==> src/rtl/seq_detect_pkg.sv <==
// Shared types and reset defaults for the programmable serial-pattern detector.
package seq_detect_pkg;

    localparam int LENW = 4;

    typedef enum logic [1:0] {
        IDLE  = 2'd0,
        ARMED = 2'd1,
        DONE  = 2'd2
    } state_t;

    localparam logic [7:0]      DEF_PATTERN = 8'h0A;
    localparam logic [LENW-1:0] DEF_LEN     = 4'd4;
    localparam logic            DEF_OVERLAP = 1'b0;

    function automatic logic len_legal(input logic [LENW-1:0] len, input int maxlen);
        return (len != '0) && (int'(len) <= maxlen);
    endfunction

endpackage

==> src/rtl/seq_match_core.sv <==
// History shift register, fill counter and the combinational pattern compare.
module seq_match_core
    import seq_detect_pkg::*;
#(
    parameter int MAXLEN = 8
) (
    input  logic              clk,
    input  logic              reset,
    input  logic              shift,
    input  logic              clear,
    input  logic              restart_fill,
    input  logic              b,
    input  logic [MAXLEN-1:0] pattern,
    input  logic [LENW-1:0]   len,
    output logic              hit
);

    logic [MAXLEN-1:0] hist;
    logic [LENW-1:0]   fill;
    logic [MAXLEN-1:0] window;
    logic [MAXLEN-1:0] mask;
    logic              full;

    assign window = {hist[MAXLEN-2:0], b};

    always_comb begin
        mask = '0;
        for (int i = 0; i < MAXLEN; i++)
            mask[i] = (i < int'(len));
    end

    // The completing bit arrives with this cycle's b, so len-1 stored bits suffice.
    assign full = ({1'b0, fill} + 5'd1) >= {1'b0, len};
    assign hit  = shift && full && (((window ^ pattern) & mask) == '0);

    always_ff @(posedge clk or negedge reset) begin
        if (!reset) begin
            hist <= '0;
            fill <= '0;
        end else if (clear) begin
            hist <= '0;
            fill <= '0;
        end else if (shift) begin
            hist <= window;
            if (restart_fill)
                fill <= '0;
            else if (fill >= len)
                fill <= len;
            else
                fill <= fill + 4'd1;
        end
    end

endmodule

==> src/rtl/seq_detect_ctrl.sv <==
// Detector controller: configuration handshake, arm/done FSM and match counter.
module seq_detect_ctrl
    import seq_detect_pkg::*;
#(
    parameter int MAXLEN = 8,
    parameter int CNTW   = 8
) (
    input  logic              clk,
    input  logic              reset,
    input  logic              cfg_valid,
    output logic              cfg_ready,
    input  logic [MAXLEN-1:0] cfg_pattern,
    input  logic [LENW-1:0]   cfg_len,
    input  logic              cfg_overlap,
    input  logic [CNTW-1:0]   cfg_target,
    output logic              cfg_err,
    input  logic              start,
    input  logic              abort,
    input  logic              bit_valid,
    input  logic              b,
    output logic              a,
    output logic              busy,
    output logic              done,
    output logic [CNTW-1:0]   match_count
);

    state_t            state, state_nxt;
    logic [MAXLEN-1:0] pat_q;
    logic [LENW-1:0]   len_q;
    logic              ovl_q;
    logic [CNTW-1:0]   tgt_q;

    logic              hs, len_ok, arm, shift, hit;
    logic [CNTW-1:0]   cnt_inc;
    logic              tgt_hit;

    assign hs      = cfg_valid && (state == IDLE);
    assign len_ok  = len_legal(cfg_len, MAXLEN);
    assign arm     = start && !abort && (state != ARMED);
    assign shift   = (state == ARMED) && bit_valid && !abort;
    assign cnt_inc = match_count + {{(CNTW-1){1'b0}}, 1'b1};
    assign tgt_hit = a && (tgt_q != '0) && (cnt_inc == tgt_q);

    seq_match_core #(.MAXLEN(MAXLEN)) u_core (
        .clk          (clk),
        .reset        (reset),
        .shift        (shift),
        .clear        (arm),
        .restart_fill (hit && !ovl_q),
        .b            (b),
        .pattern      (pat_q),
        .len          (len_q),
        .hit          (hit)
    );

    always_ff @(posedge clk or negedge reset) begin
        if (!reset)
            state <= IDLE;
        else
            state <= state_nxt;
    end

    always_comb begin
        state_nxt = state;
        if (abort)
            state_nxt = IDLE;
        else begin
            case (state)
                IDLE:    if (start)   state_nxt = ARMED;
                ARMED:   if (tgt_hit) state_nxt = DONE;
                DONE:    if (start)   state_nxt = ARMED;
                default:              state_nxt = IDLE;
            endcase
        end
    end

    always_comb begin
        cfg_ready = (state == IDLE);
        busy      = (state == ARMED);
        done      = (state == DONE);
        a         = (state == ARMED) && !abort && hit;
    end

    // A handshake in the arming cycle lands before the first shift, so it governs this arm.
    always_ff @(posedge clk or negedge reset) begin
        if (!reset) begin
            pat_q   <= MAXLEN'(DEF_PATTERN);
            len_q   <= DEF_LEN;
            ovl_q   <= DEF_OVERLAP;
            tgt_q   <= '0;
            cfg_err <= 1'b0;
        end else begin
            cfg_err <= hs && !len_ok;
            if (hs && len_ok) begin
                pat_q <= cfg_pattern;
                len_q <= cfg_len;
                ovl_q <= cfg_overlap;
                tgt_q <= cfg_target;
            end
        end
    end

    always_ff @(posedge clk or negedge reset) begin
        if (!reset)
            match_count <= '0;
        else if (arm)
            match_count <= '0;
        else if (a && (match_count != '1))
            match_count <= cnt_inc;
    end

endmodule

==> config.mk <==
export PLATFORM = ihp-sg13g2
export DESIGN_NAME = seq_detect_ctrl
export DESIGN_NICKNAME = d
export VERILOG_FILES = /design/src/rtl/seq_detect_pkg.sv /design/src/rtl/seq_match_core.sv /design/src/rtl/seq_detect_ctrl.sv
export SDC_FILE = /design/constraint.sdc
export NUM_CORES = 1
export LEC_CHECK = 0
export ABC_AREA = 1
export BUFFER_PORTS_ARGS = -buffer_cell sg13g2_buf_2
export CORE_ASPECT_RATIO = 0.75
export CORE_MARGIN = 20
export CORE_UTILIZATION = 36
export CTS_BUF_LIST = sg13g2_buf_16
export CTS_CLUSTER_SIZE = 5
export DETAILED_ROUTE_END_ITERATION = 16
export PLACE_DENSITY = 0.54
export SLEW_MARGIN = 20
export SYNTH_ARGS = -nofsm -noshare
export SYNTH_HDL_FRONTEND = slang
export SYNTH_SLANG_ARGS = --single-unit
==> constraint.sdc <==
create_clock -name clk -period 1.82 [get_ports clk]
set_clock_uncertainty 0.15 [all_clocks]
set_input_delay 0.091 -clock clk [delete_from_list [all_inputs] [get_ports clk]]
set_output_delay 0.091 -clock clk [all_outputs]
set_load 0.02 [all_outputs]
==> results of run 1 <==
## path summary, 6_finish.rpt
kind | from | to
worst max-delay path | state[0]$_DFFE_PN0P_ | match_count[3]$_DFFE_PN0P_
worst min-delay path | reset | ovl_q$_DFFE_PN0P_
worst max register to register | state[0]$_DFFE_PN0P_ | match_count[3]$_DFFE_PN0P_
worst min register to register | pat_q[3]$_DFFE_PN1P_ | pat_q[3]$_DFFE_PN1P_
max in group asynchronous | reset | match_count[1]$_DFFE_PN0P_
min in group clk | cfg_valid | cfg_err$_DFF_PN0_
## final cells by class
cell class              count  area [um2]  area share [%]
clock buffers               9         408            7.29
clock inverters             5        27.2           0.486
inverters                  30         171            3.05
multi-input cells         212        2020            36.1
flip-flops and latches     43        2110            37.6
repair buffers             79         862            15.4
## cell families after synthesis
logic type | count (synthesis) | share of synthesized area [%]
buf+inv | 34 | 4.61
simple gates | 144 | 27.7
flops | 43 | 48.7
mux | 12 | 5.03
compound gates | 41 | 9.01
xor+xnor | 15 | 5.03
## worst reg2reg max path, stage delays in order (launching register included)
cell	delay, ns
sg13g2_dfrbpq_1	0.21
sg13g2_inv_4	0.04
sg13g2_nor2_2	0.08
sg13g2_nand2_2	0.07
sg13g2_nor2b_2	0.14
sg13g2_nand2_2	0.07
sg13g2_nor2_2	0.06
sg13g2_nand2_2	0.05
sg13g2_nor2_2	0.08
sg13g2_nand2_2	0.09
sg13g2_nor2b_2	0.15
sg13g2_nand2b_2	0.19
sg13g2_o21ai_1	0.08
## Yosys cell counts (3+ instances only)
cell,count,area [um2]
sg13g2_xnor2_1,10,145
sg13g2_buf_1,4,29.0
sg13g2_nor2b_2,3,38.1
sg13g2_dfrbpq_1,43,2110
sg13g2_a21oi_1,14,127
sg13g2_xor2_1,5,72.6
sg13g2_inv_1,28,152
sg13g2_o21ai_1,22,200
sg13g2_nand3_1,16,145
sg13g2_a21o_1,3,38.1
sg13g2_nor2b_1,7,63.5
sg13g2_nand2_2,4,43.5
sg13g2_nand2_1,65,472
sg13g2_mux2_1,12,218
sg13g2_nor2_1,21,152
sg13g2_nand4_1,3,32.7
sg13g2_nor2_2,4,43.5
sg13g2_nand2b_1,7,63.5
sg13g2_nor3_1,9,81.6
sg13g2_nand3b_1,3,38.1
## power by group
| part | internal [mW] | switching [mW] |
|---|---|---|
| clock | 0.726 | 0.294 |
| combinational | 0.247 | 0.263 |
| sequential | 1.49 | 0.105 |
## layer usage
| layer | part of all wire [%] | track usage, % |
|---|---|---|
| Metal5 | 0 | 0 |
| Metal4 | 0.25 | 0 |
| Metal3 | 51 | 9.62 |
| Metal2 | 49 | 11.8 |
## sequential cells by signal, indices dropped and copies added (netlist names)
name         flops
len_q            4
pat_q            8
u_core.fill      4
state            2
tgt_q            8
cfg_err          1
u_core.hist      7
match_count      8
ovl_q            1
## per-stage QoR
step                      hold slack, ns  worst slack, ns
final                             0.0197            0.229
after global routing              0.0154           0.0812
after CTS                        0.00891            0.225
after detailed placement          0.0834            0.232
after global placement            0.0862            0.288
after floorplan                   0.0226            0.375
## repair_timing
action,CTS,global route
hold endpoints to repair,23,0
setup endpoints to repair,0,0
hold buffers,23,0
==> results.md, run 1 <==
- The remaining routing DRC violations is 0.
- The floorplan die area is ~22000 um2.
- Summed over all nets, the half-perimeter wirelength after detailed placement is 6680 um.
- Together, buffers and inverters on the worst path number 1.
- The fraction of the cycle the final worst path needs is 87.4%.
- In this run the worst path has a maximum fanout of 8.
- The final core area utilization is 48.9%.
- The number of gates resized after CTS was 0.
- The tree is rooted in a sg13g2_buf_16.
- For the worst flop-to-flop path, the logic depth is 12.
- The residual overflow from global routing is 0.
- The worst reg-to-reg setup slack is 0.23 ns.
- The total setup buffers inserted after CTS is 0.
- The total detailed-routing wirelength is between 8000 and 9000 um.
- The synthesis-to-layout area growth is 29.3%.
- The number of nets with antenna violations after routing is 0.
- The number of synthesis warnings is 1.
- The first global-routing pass estimated 13600 um of wire.
- The per-cell via count in the routed design is 5.49.
- The top cell types in the final layout, fill and taps aside, are 65 x sg13g2_nand2_1, 43 x sg13g2_dfrbpq_1, 40 x sg13g2_buf_2.
- The number of different library cells in the post-synthesis netlist is 26.
- The register bit total from synthesis is 43.
- The count of vias placed by the detailed router is 2077.
- For this run, the number of standard cells in the final layout without fillers is 378.
- Summing all non-filler instances in the final layout gives an area of 5600 um2.
- The post-route minimum period is 1.59 ns.
- The longest clock path from root to sink contains 2 buffers.
- For this configuration, the core starts out at a cell density of 37.8%.
- The cell family contributing the most delay on the critical path is simple AND/OR/NAND/NOR gates.
- The die span in x is 167 um.
- The leakage power is 401 nW.
- The TritonCTS buffer count is 9.
- STA classifies the critical path startpoint as a flop.
- Adding up every negative setup slack in the final design gives 0 ns.
- Of the cells placed in the final design, the portion with a size suffix greater than 1 is between 15 and 20%.
- The highest-delay cell along the critical path is sg13g2_dfrbpq_1.
- Entering global routing, the biggest net connects 9 pins.
- The endpoint class of the critical path is a flop.
- The run finished with clean final reports.
- The power density of the placed cells is 559 nW/um2.
- The wire length on Metal2 is 4090 um.
- Setup violations remaining at the end of the flow were counted as 0.
- The data arrival time of the critical path is 1.48 ns.
- The highest achievable clock rate is 628 MHz.
- When the netlist entered floorplanning its net count stood at 317.
- The clock transition at the registers of the reported paths is 0.02 ns.
- In this run the worst hold path is classified as input port to async pin.
- Among all flip-flop cells after synthesis, the most frequent one is sg13g2_dfrbpq_1.
- The worst pin sits at a relative slew slack of 90.5%.
- Setup repair after global routing left no endpoint under its margin.
- The number of antenna violations at the first check in global routing is 0.
- TritonCTS built the clock tree.
- The sequential-to-total area share from yosys stat is 48.7%.
- The final layout contains 403 nets.
- The count of pins on the block boundary is 41.
- The floorplan step set the die height to 135 um.
- Routability-driven placement finished with a final weighted congestion of between 0.5 and 0.6.
- The clock tree synthesis step divided the H-tree into 3 levels.
- Port buffering added 40 buffers.
- The number of slew-limit violations in the final report is 0.
- In this run the cell area measured after placement is 4790 um2.
- The routed design uses 4230 um of Metal3 wire.
- The critical path is of the flop to flop type.
- The fill cell total of the finished layout is 673.
- The post-synth design cell area is 4330 um2.
- The count of endpoints failing hold in the final timing report is 0.
- STA puts the critical path data required time at 1.71 ns.
- Averaged over all synthesized cells, the footprint is 15.0 um2.
- Summed over all nets, wire length on Metal4 after detailed routing comes to between 20 and 25 um.
- The number of sinks driven by the clock tree is 43.
- The insertion delay of the later-clocked pin in the worst-skew pair is 0.16 ns.
- The core region is 11500 um2.
- The first routing iteration left 54 violations.
- VDD sags by at most 9.58 mV.
- In this design, the stage delay of the slowest critical-path cell is 0.21 ns.
- For this run, the detailed router's first-pass iteration total came to 4.
- For this floorplan the total number of well-tap instances is 0.
- Max-cap violations in this run came to 0.
- Global routing used around 5.3% of the available tracks.
- After technology mapping, the gate count stands at 289.
- After layout, the design draws a total of between 3 and 4 mW.
- In this run the number of cells on the critical path is 12.
- The antenna cell count is 0.
- Walking the worst path, the cells encountered are inv_4 -> nor2_2 -> nand2_2 -> nor2b_2 -> nand2_2 -> nor2_2 -> nand2_2 -> nor2_2 -> nand2_2 -> nor2b_2 -> nand2b_2 -> o21ai_1.
- The number of global-route vias before repair is roughly 2300.
- The commonest non-fill, non-tap cell in the layout is sg13g2_nand2_1.
- The row count is 24.
- In this run, placement finished with an instance count of 341.
- The number of max-fanout violations in the final report is 0.
- After detailed routing, the average wire length per cell comes to around 22 um.
- The most frequent cell on the critical path is sg13g2_nand2_2.
- For the pin with the worst max-slew slack, the measured transition is 0.239 ns.
(Power assumes the default switching activity.)
==> run 2: changes to the inputs <==
- CTS_BUF_LIST: sg13g2_buf_16 -> sg13g2_buf_8 sg13g2_buf_16
==> run 2 against run 1 <==
  * Register-to-register slack hardly changed
  * Count of clock-buffer cells in the layout stayed put
  * Hold slack worse by 0.018 ns
  * Global-route usage is 0.10 points higher
  * Via count is 1.2% higher
==> results.md, run 2 (synthesis gave the netlist of run 1 again) <==
- The number of max-fanout violations in the final report is 0 (unchanged).
- The number of H-tree branching levels came to 3 (unchanged).
- The area occupied by registers is 2110 um2 (unchanged).
- The largest net degree at the start of global routing is 9 (unchanged).
- The endpoint of the worst register-to-register path was match_count[3]$_DFFE_PN0P_ (unchanged).
- The number of placed cells counting well taps is 341 (unchanged).
- The fill cell total of the finished layout is 687 (was 673).
- The number of well taps was 0 (unchanged).
- The buffer cell driving the clock tree root is sg13g2_buf_8 (was sg13g2_buf_16).
- The clock transition at the registers of the reported paths was 0.03 ns (was 0.02 ns).
- The per-cell via count in the routed design is 5.52 (was 5.49).
- The average wire length per cell after detail routing was 22.1 um (about the same).
- The worst reg-to-reg setup slack is 0.23 ns (about the same).
- The final design instance area without fill is 5450 um2 (was 5600 um2).
- The synthesis-to-layout area growth is 25.9% (was 29.3%).
- The total detailed-routing wirelength was 8410 um (was 8340 um).
- The maximum clock path buffer count is 2 (unchanged).
- The count of endpoints failing hold in the final timing report is 0 (unchanged).
- The final RePlAce weighted congestion came to 0.536 (unchanged).
- The share of layout cells above drive strength 1 is 17.1% (was 17.2%).
- The count of pins on the block boundary was 41 (unchanged).
- The data arrival time of the critical path was 1.60 ns (was 1.48 ns).
- The aggregate negative setup slack is 0 ns (unchanged).
- Top library cells by usage in the layout, fill and taps aside: 65 x sg13g2_nand2_1, 43 x sg13g2_dfrbpq_1, 40 x sg13g2_buf_2 (unchanged).
- The number of nets with antenna violations after routing came to 0 (unchanged).
- The die span in x is 167 um (unchanged).
- The worst-margin pin slew was 0.241 ns (was 0.239 ns).
- The number of sinks driven by the clock tree is 43 (unchanged).
- The count of vias placed by the detailed router is 2102 (was 2077).
- The remaining routing DRC violations came to 0 (unchanged).
- The number of global-route vias before repair was 2317 (was 2298).
- The worst max-slew margin expressed relative to the limit came to 90.4% (was 90.5%).
- The total setup buffers inserted after CTS is 0 (unchanged).
- The max-cap check violation count came to 0 (unchanged).
- The residual overflow from global routing is 0 (unchanged).
- The highest achievable clock rate came to 591 MHz (was 628 MHz).
- The endpoint class of the critical path is a flop (unchanged).
- The worst vdd rail ir drop is 21.7 mV (was 9.58 mV).
- The placed standard-cell area is 4790 um2 (unchanged).
- The commonest non-fill, non-tap cell in the layout is sg13g2_nand2_1 (unchanged).
- The worst min-delay path class is input port to async pin (unchanged).
- The power density of the placed cells is 501 nW/um2 (was 559 nW/um2).
- The final-stage net count is 406 (was 403).
- The core area is 11500 um2 (unchanged).
- The largest fanout on the critical path is 8 (unchanged).
- The floorplan die area is 22500 um2 (unchanged).
- The starting density of the core was 37.8% (unchanged).
- The number of slew-limit violations in the final report is 0 (unchanged).
- The multi-input logic area is 2020 um2 (unchanged).
- The total of endpoints with negative setup slack in the final report was 0 (unchanged).
- Setup repair after global routing missed its margin: false (unchanged).
- The post-route minimum period was 1.69 ns (was 1.59 ns).
- The number of antenna violations at the first check in global routing is 0 (unchanged).
- The post-cts repair resize count is 0 (unchanged).
- The required time at the endpoint of the critical path is 1.72 ns (was 1.71 ns).
- The number of DRC violations after detailed-routing iteration 0 was 70 (was 54).
- The insertion delay of the later-clocked pin in the worst-skew pair is 0.17 ns (was 0.16 ns).
- The leakage power is 405 nW (was 401 nW).
- The number of port buffers was 40 (unchanged).
- Leading registers by flop count: match_count x8, pat_q x8, tgt_q x8 (unchanged).
- The first-pass GRT wire length was 13700 um (was 13600 um).
- The reg-to-reg startpoint was state[0]$_DFFE_PN0P_ (unchanged).
- The total track usage was 5.41% (was 5.30%).
- The final core area utilization is 47.6% (was 48.9%).
- The TritonCTS buffer count came to 9 (unchanged).
- The fraction of the cycle the final worst path needs is 92.9% (was 87.4%).
- The antenna cell count came to 0 (unchanged).
- The overall die height was 135 um (unchanged).
- The cell count of the worst reg-to-reg path was 12 (unchanged).
- The startpoint type of the worst setup path is an input port (was flop).
- The power consumption came to 2.73 mW (was 3.13 mW).
- The CTS tree is built (unchanged).
- The row count is 24 (unchanged).
- The post-route non-filler standard cell count is 381 (was 378).
- The placed wire-length estimate after detailed placement was 6680 um (unchanged).
- The startpoint-to-endpoint class of the critical path is input port to flop (was flop to flop).
- The number of iterations in the first detailed-routing pass came to 4 (unchanged).
- Status: complete, no violations (unchanged).
==> run 2: changes by cell type in the layout (fill, tap and decap cells not counted) <==
cell,change
sg13g2_buf_8,+9
sg13g2_buf_16,-9
sg13g2_dlygate4sd3_1,+3
==> run 2: worst max-delay path, cell delays in order <==
cell and delay [ns]:
sg13g2_dlygate4sd3_1 0.36, sg13g2_buf_2 0.08, sg13g2_inv_1 0.07, sg13g2_nand2_2 0.07, sg13g2_nor2b_2 0.14, sg13g2_nand2_2 0.07
sg13g2_nor2_2 0.06, sg13g2_nand2_2 0.05, sg13g2_nor2_2 0.08, sg13g2_nand2_2 0.10, sg13g2_nor2b_2 0.15, sg13g2_nand2b_2 0.19
sg13g2_o21ai_1 0.08
==> run 2: how the worst max path moves through the flow <==
stage                         start                          to  slack [ns]
3_3_place_gp   len_q[2]$_DFFE_PN1P_  match_count[0]$_DFFE_PN0P_        0.29
3_5_place_dp   state[0]$_DFFE_PN0P_  match_count[1]$_DFFE_PN0P_        0.23
6_report                      abort  match_count[3]$_DFFE_PN0P_        0.13
2_1_floorplan  state[0]$_DFFE_PN0P_  match_count[0]$_DFFE_PN0P_        0.37
5_1_grt                       abort  match_count[3]$_DFFE_PN0P_        0.02
4_1_cts                       abort  match_count[3]$_DFFE_PN0P_        0.13
==> run 2: metrics by stage <==
stage / hold WS [ns] / setup WS, ns
6_report: 0.00169 / 0.129
5_1_grt: 0.00612 / 0.0249
4_1_cts: 0.00891 / 0.134
3_5_place_dp: 0.0834 / 0.232
3_3_place_gp: 0.0862 / 0.288
2_1_floorplan: 0.0226 / 0.375
==> run 2: area by class of cell <==
cell class / count / share of cell area, %
clock buffer: 9 / 3.89
clock inverter: 5 / 0.499
inverter: 30 / 3.13
multi-input combinational: 212 / 37.1
sequential: 43 / 38.6
timing repair buffer: 82 / 16.7
==> run 2: layer usage <==
metal | global-route usage, % | part of all wire [%] | wire length [um] | vias up
Metal4 | 0 | 0.17 | 14 | 0
Metal2 | 12.1 | 49 | 4120 | 936
Metal5 | 0 | 0 | 0 | -
Metal3 | 9.78 | 51 | 4280 | 11
Metal1 | - | - | - | 1155
==> run 2: where the power goes <==
group / internal, mW / total (mW) / switching (mW)
clock network: 0.371 / 0.616 / 0.244
registers: 1.49 / 1.59 / 0.106
logic: 0.250 / 0.518 / 0.268
total: 2.11 / 2.73 / 0.618
==> run 2: what timing repair did <==
item                                    4_1_cts  5_1_grt
endpoints found under the hold margin        25        0
endpoints found under the setup margin        0        0
hold buffers                                 26        0
==> run 3: changes to the inputs <==
- RECOVER_POWER: unset -> 50
==> run 3 against run 2 <==
  * Setup slack got worse by 0.0016 ns
  * Combinational power barely moved
  * Register-to-register slack barely moved
  * Sequential share of layout area rose by 0.13 points
  * Die area did not move
  * Cell area fell by 0.33%
  * Sequential power barely moved
  * First-iteration DRC count rose by 16%
  * Global-route usage did not move
  * Clock power barely moved
  * Hold slack improved by 0.072 ns
==> results.md, run 3 (synthesis gave the netlist of run 1 again) <==
- The startpoint-to-endpoint class of the critical path was input port to flop (unchanged).
- The maximum clock path buffer count came to 2 (unchanged).
- The CTS tree is built (unchanged).
- The worst vdd rail ir drop was 21.7 mV (about the same).
- The total setup buffers inserted after CTS came to 0 (unchanged).
- The number of well taps is 0 (unchanged).
- The floorplan die area was 22500 um2 (unchanged).
- The startpoint type of the worst setup path is an input port (unchanged).
- Top library cells by usage in the layout, fill and taps aside: 65 x sg13g2_nand2_1, 43 x sg13g2_dfrbpq_1, 33 x sg13g2_inv_1 (was 65 x sg13g2_nand2_1, 43 x sg13g2_dfrbpq_1, 40 x sg13g2_buf_2).
- The final RePlAce weighted congestion is 0.536 (unchanged).
- The starting density of the core was 37.8% (unchanged).
- The worst slack at placement was 0.232 ns (unchanged).
- The count of vias placed by the detailed router was 2080 (was 2102).
- The post-route minimum period was 1.69 ns (about the same).
- The number of global-route vias before repair is 2317 (unchanged).
- The clock transition at the registers of the reported paths came to 0.03 ns (about the same).
- The commonest non-fill, non-tap cell in the layout was sg13g2_nand2_1 (unchanged).
- The setup slack after layout is 0.127 ns (was 0.129 ns).
- Leading registers by flop count: match_count x8, pat_q x8, tgt_q x8 (unchanged).
- The total track usage came to 5.41% (unchanged).
- The leakage power came to 404 nW (was 405 nW).
- The core area is 11500 um2 (unchanged).
- The number of iterations in the first detailed-routing pass was 4 (unchanged).
- The fill cell total of the finished layout is 692 (was 687).
- The count of endpoints failing hold in the final timing report is 0 (unchanged).
- The power density of the placed cells is 502 nW/um2 (was 501 nW/um2).
- The data arrival time of the critical path came to 1.60 ns (about the same).
- The antenna cell count was 0 (unchanged).
- The per-cell via count in the routed design is 5.46 (was 5.52).
- The share of layout cells above drive strength 1 is 14.4% (was 17.1%).
- The endpoint class of the critical path is a flop (unchanged).
- The residual overflow from global routing was 0 (unchanged).
- The overall die height came to 135 um (unchanged).
- The number of antenna violations at the first check in global routing came to 0 (unchanged).
- The placed standard-cell area is 4790 um2 (unchanged).
- The max-cap check violation count is 0 (unchanged).
- The final core area utilization is 47.4% (was 47.6%).
- The largest fanout on the critical path is 8 (unchanged).
- The fraction of the cycle the final worst path needs is 93.0% (was 92.9%).
- The number of sinks driven by the clock tree is 43 (unchanged).
- The number of nets with antenna violations after routing was 0 (unchanged).
- The required time at the endpoint of the critical path is 1.72 ns (about the same).
- The final-stage net count is 406 (unchanged).
- The number of max-fanout violations in the final report was 0 (unchanged).
- The total of endpoints with negative setup slack in the final report is 0 (unchanged).
- The aggregate negative setup slack came to 0 ns (unchanged).
- The number of DRC violations after detailed-routing iteration 0 is 81 (was 70).
- The number of slew-limit violations in the final report came to 0 (unchanged).
- The worst-margin pin slew is 0.240 ns (was 0.241 ns).
- The worst max-slew margin expressed relative to the limit came to 90.4% (about the same).
- The remaining routing DRC violations is 0 (unchanged).
- The worst min-delay path class is input port to flop (was input port to async pin).
- The count of pins on the block boundary was 41 (unchanged).
- The TritonCTS buffer count is 9 (unchanged).
- The number of H-tree branching levels is 3 (unchanged).
- The total detailed-routing wirelength is 8410 um (about the same).
- The insertion delay of the later-clocked pin in the worst-skew pair is 0.17 ns (about the same).
- The largest net degree at the start of global routing is 9 (unchanged).
- The worst reg-to-reg setup slack is 0.23 ns (about the same).
- The synthesis-to-layout area growth is 25.5% (was 25.9%).
- Status: complete, no violations (unchanged).
- The placed wire-length estimate after detailed placement is 6680 um (unchanged).
- The number of port buffers is 40 (unchanged).
- Setup repair after global routing missed its margin: false (unchanged).
- The first-pass GRT wire length was 13700 um (unchanged).
- The final design instance area without fill came to 5430 um2 (was 5450 um2).
- The highest achievable clock rate came to 591 MHz (about the same).
- The post-route non-filler standard cell count is 381 (unchanged).
- The number of placed cells counting well taps came to 341 (unchanged).
- The average wire length per cell after detail routing was 22.1 um (about the same).
- The buffer cell driving the clock tree root is sg13g2_buf_8 (unchanged).
- The row count is 24 (unchanged).
- The die span in x is 167 um (unchanged).
-- run 3: cell count changes in the layout (fill, tap and decap cells not counted) --
cell,before,now
sg13g2_buf_1,15,25
sg13g2_buf_2,40,30
-- run 3: path summary, 6_finish.rpt --
check                      cells past startpoint                  from                         end
max reg2reg                                   12  state[0]$_DFFE_PN0P_  match_count[3]$_DFFE_PN0P_
max in group asynchronous                      3                 reset  match_count[1]$_DFFE_PN0P_
min in group asynchronous                      1                 reset           ovl_q$_DFFE_PN0P_
max                                           13                 abort  match_count[3]$_DFFE_PN0P_
min                                            4             bit_valid  u_core.hist[6]$_DFFE_PN0P_
min reg2reg                                    2  pat_q[3]$_DFFE_PN1P_        pat_q[3]$_DFFE_PN1P_
-- run 3: metrics by stage --
stage / hold slack, ns / power, mW
after floorplan: 0.0226 / 1.94
after global placement: 0.0862 / 2.09
after detailed placement: 0.0834 / 2.09
after CTS: 0.00891 / 2.74
after global routing: 0.0739 / 2.86
final: 0.0738 / 2.72
-- run 3: area by class of cell --
type,count,area [um2],area share [%]
multi-input combinational,212,2020,37.2
sequential,43,2110,38.8
inverter,30,171,3.14
clock buffer,9,212,3.91
timing repair buffer,82,893,16.4
clock inverter,5,27.2,0.501
-- run 3: power breakdown --
group	internal (mW)	switching, mW
combinational	0.249	0.266
clock	0.371	0.244
sequential	1.49	0.105
-- run 3: what timing repair did --
item | in CTS | in global routing
endpoints found under the hold margin | 25 | 0
resized for setup | 0 | 0
hold buffers | 26 | 0
setup endpoints to repair | 0 | 0
-- run 3: critical path, cell delays in order --
cell	delay, ns
sg13g2_dlygate4sd3_1	0.36
sg13g2_buf_2	0.08
sg13g2_inv_1	0.07
sg13g2_nand2_2	0.07
sg13g2_nor2b_2	0.14
sg13g2_nand2_2	0.07
sg13g2_nor2_2	0.06
sg13g2_nand2_2	0.05
sg13g2_nor2_2	0.08
sg13g2_nand2_2	0.10
sg13g2_nor2b_2	0.15
sg13g2_nand2b_2	0.19
sg13g2_o21ai_1	0.08
-- run 3: per-layer routing --
metal	track usage (%)	routed length (um)	vias to the layer above
Metal4	0	34	0
Metal3	9.78	4280	11
Metal2	12.1	4100	915
Metal5	0	0	-
Metal1	-	-	1154
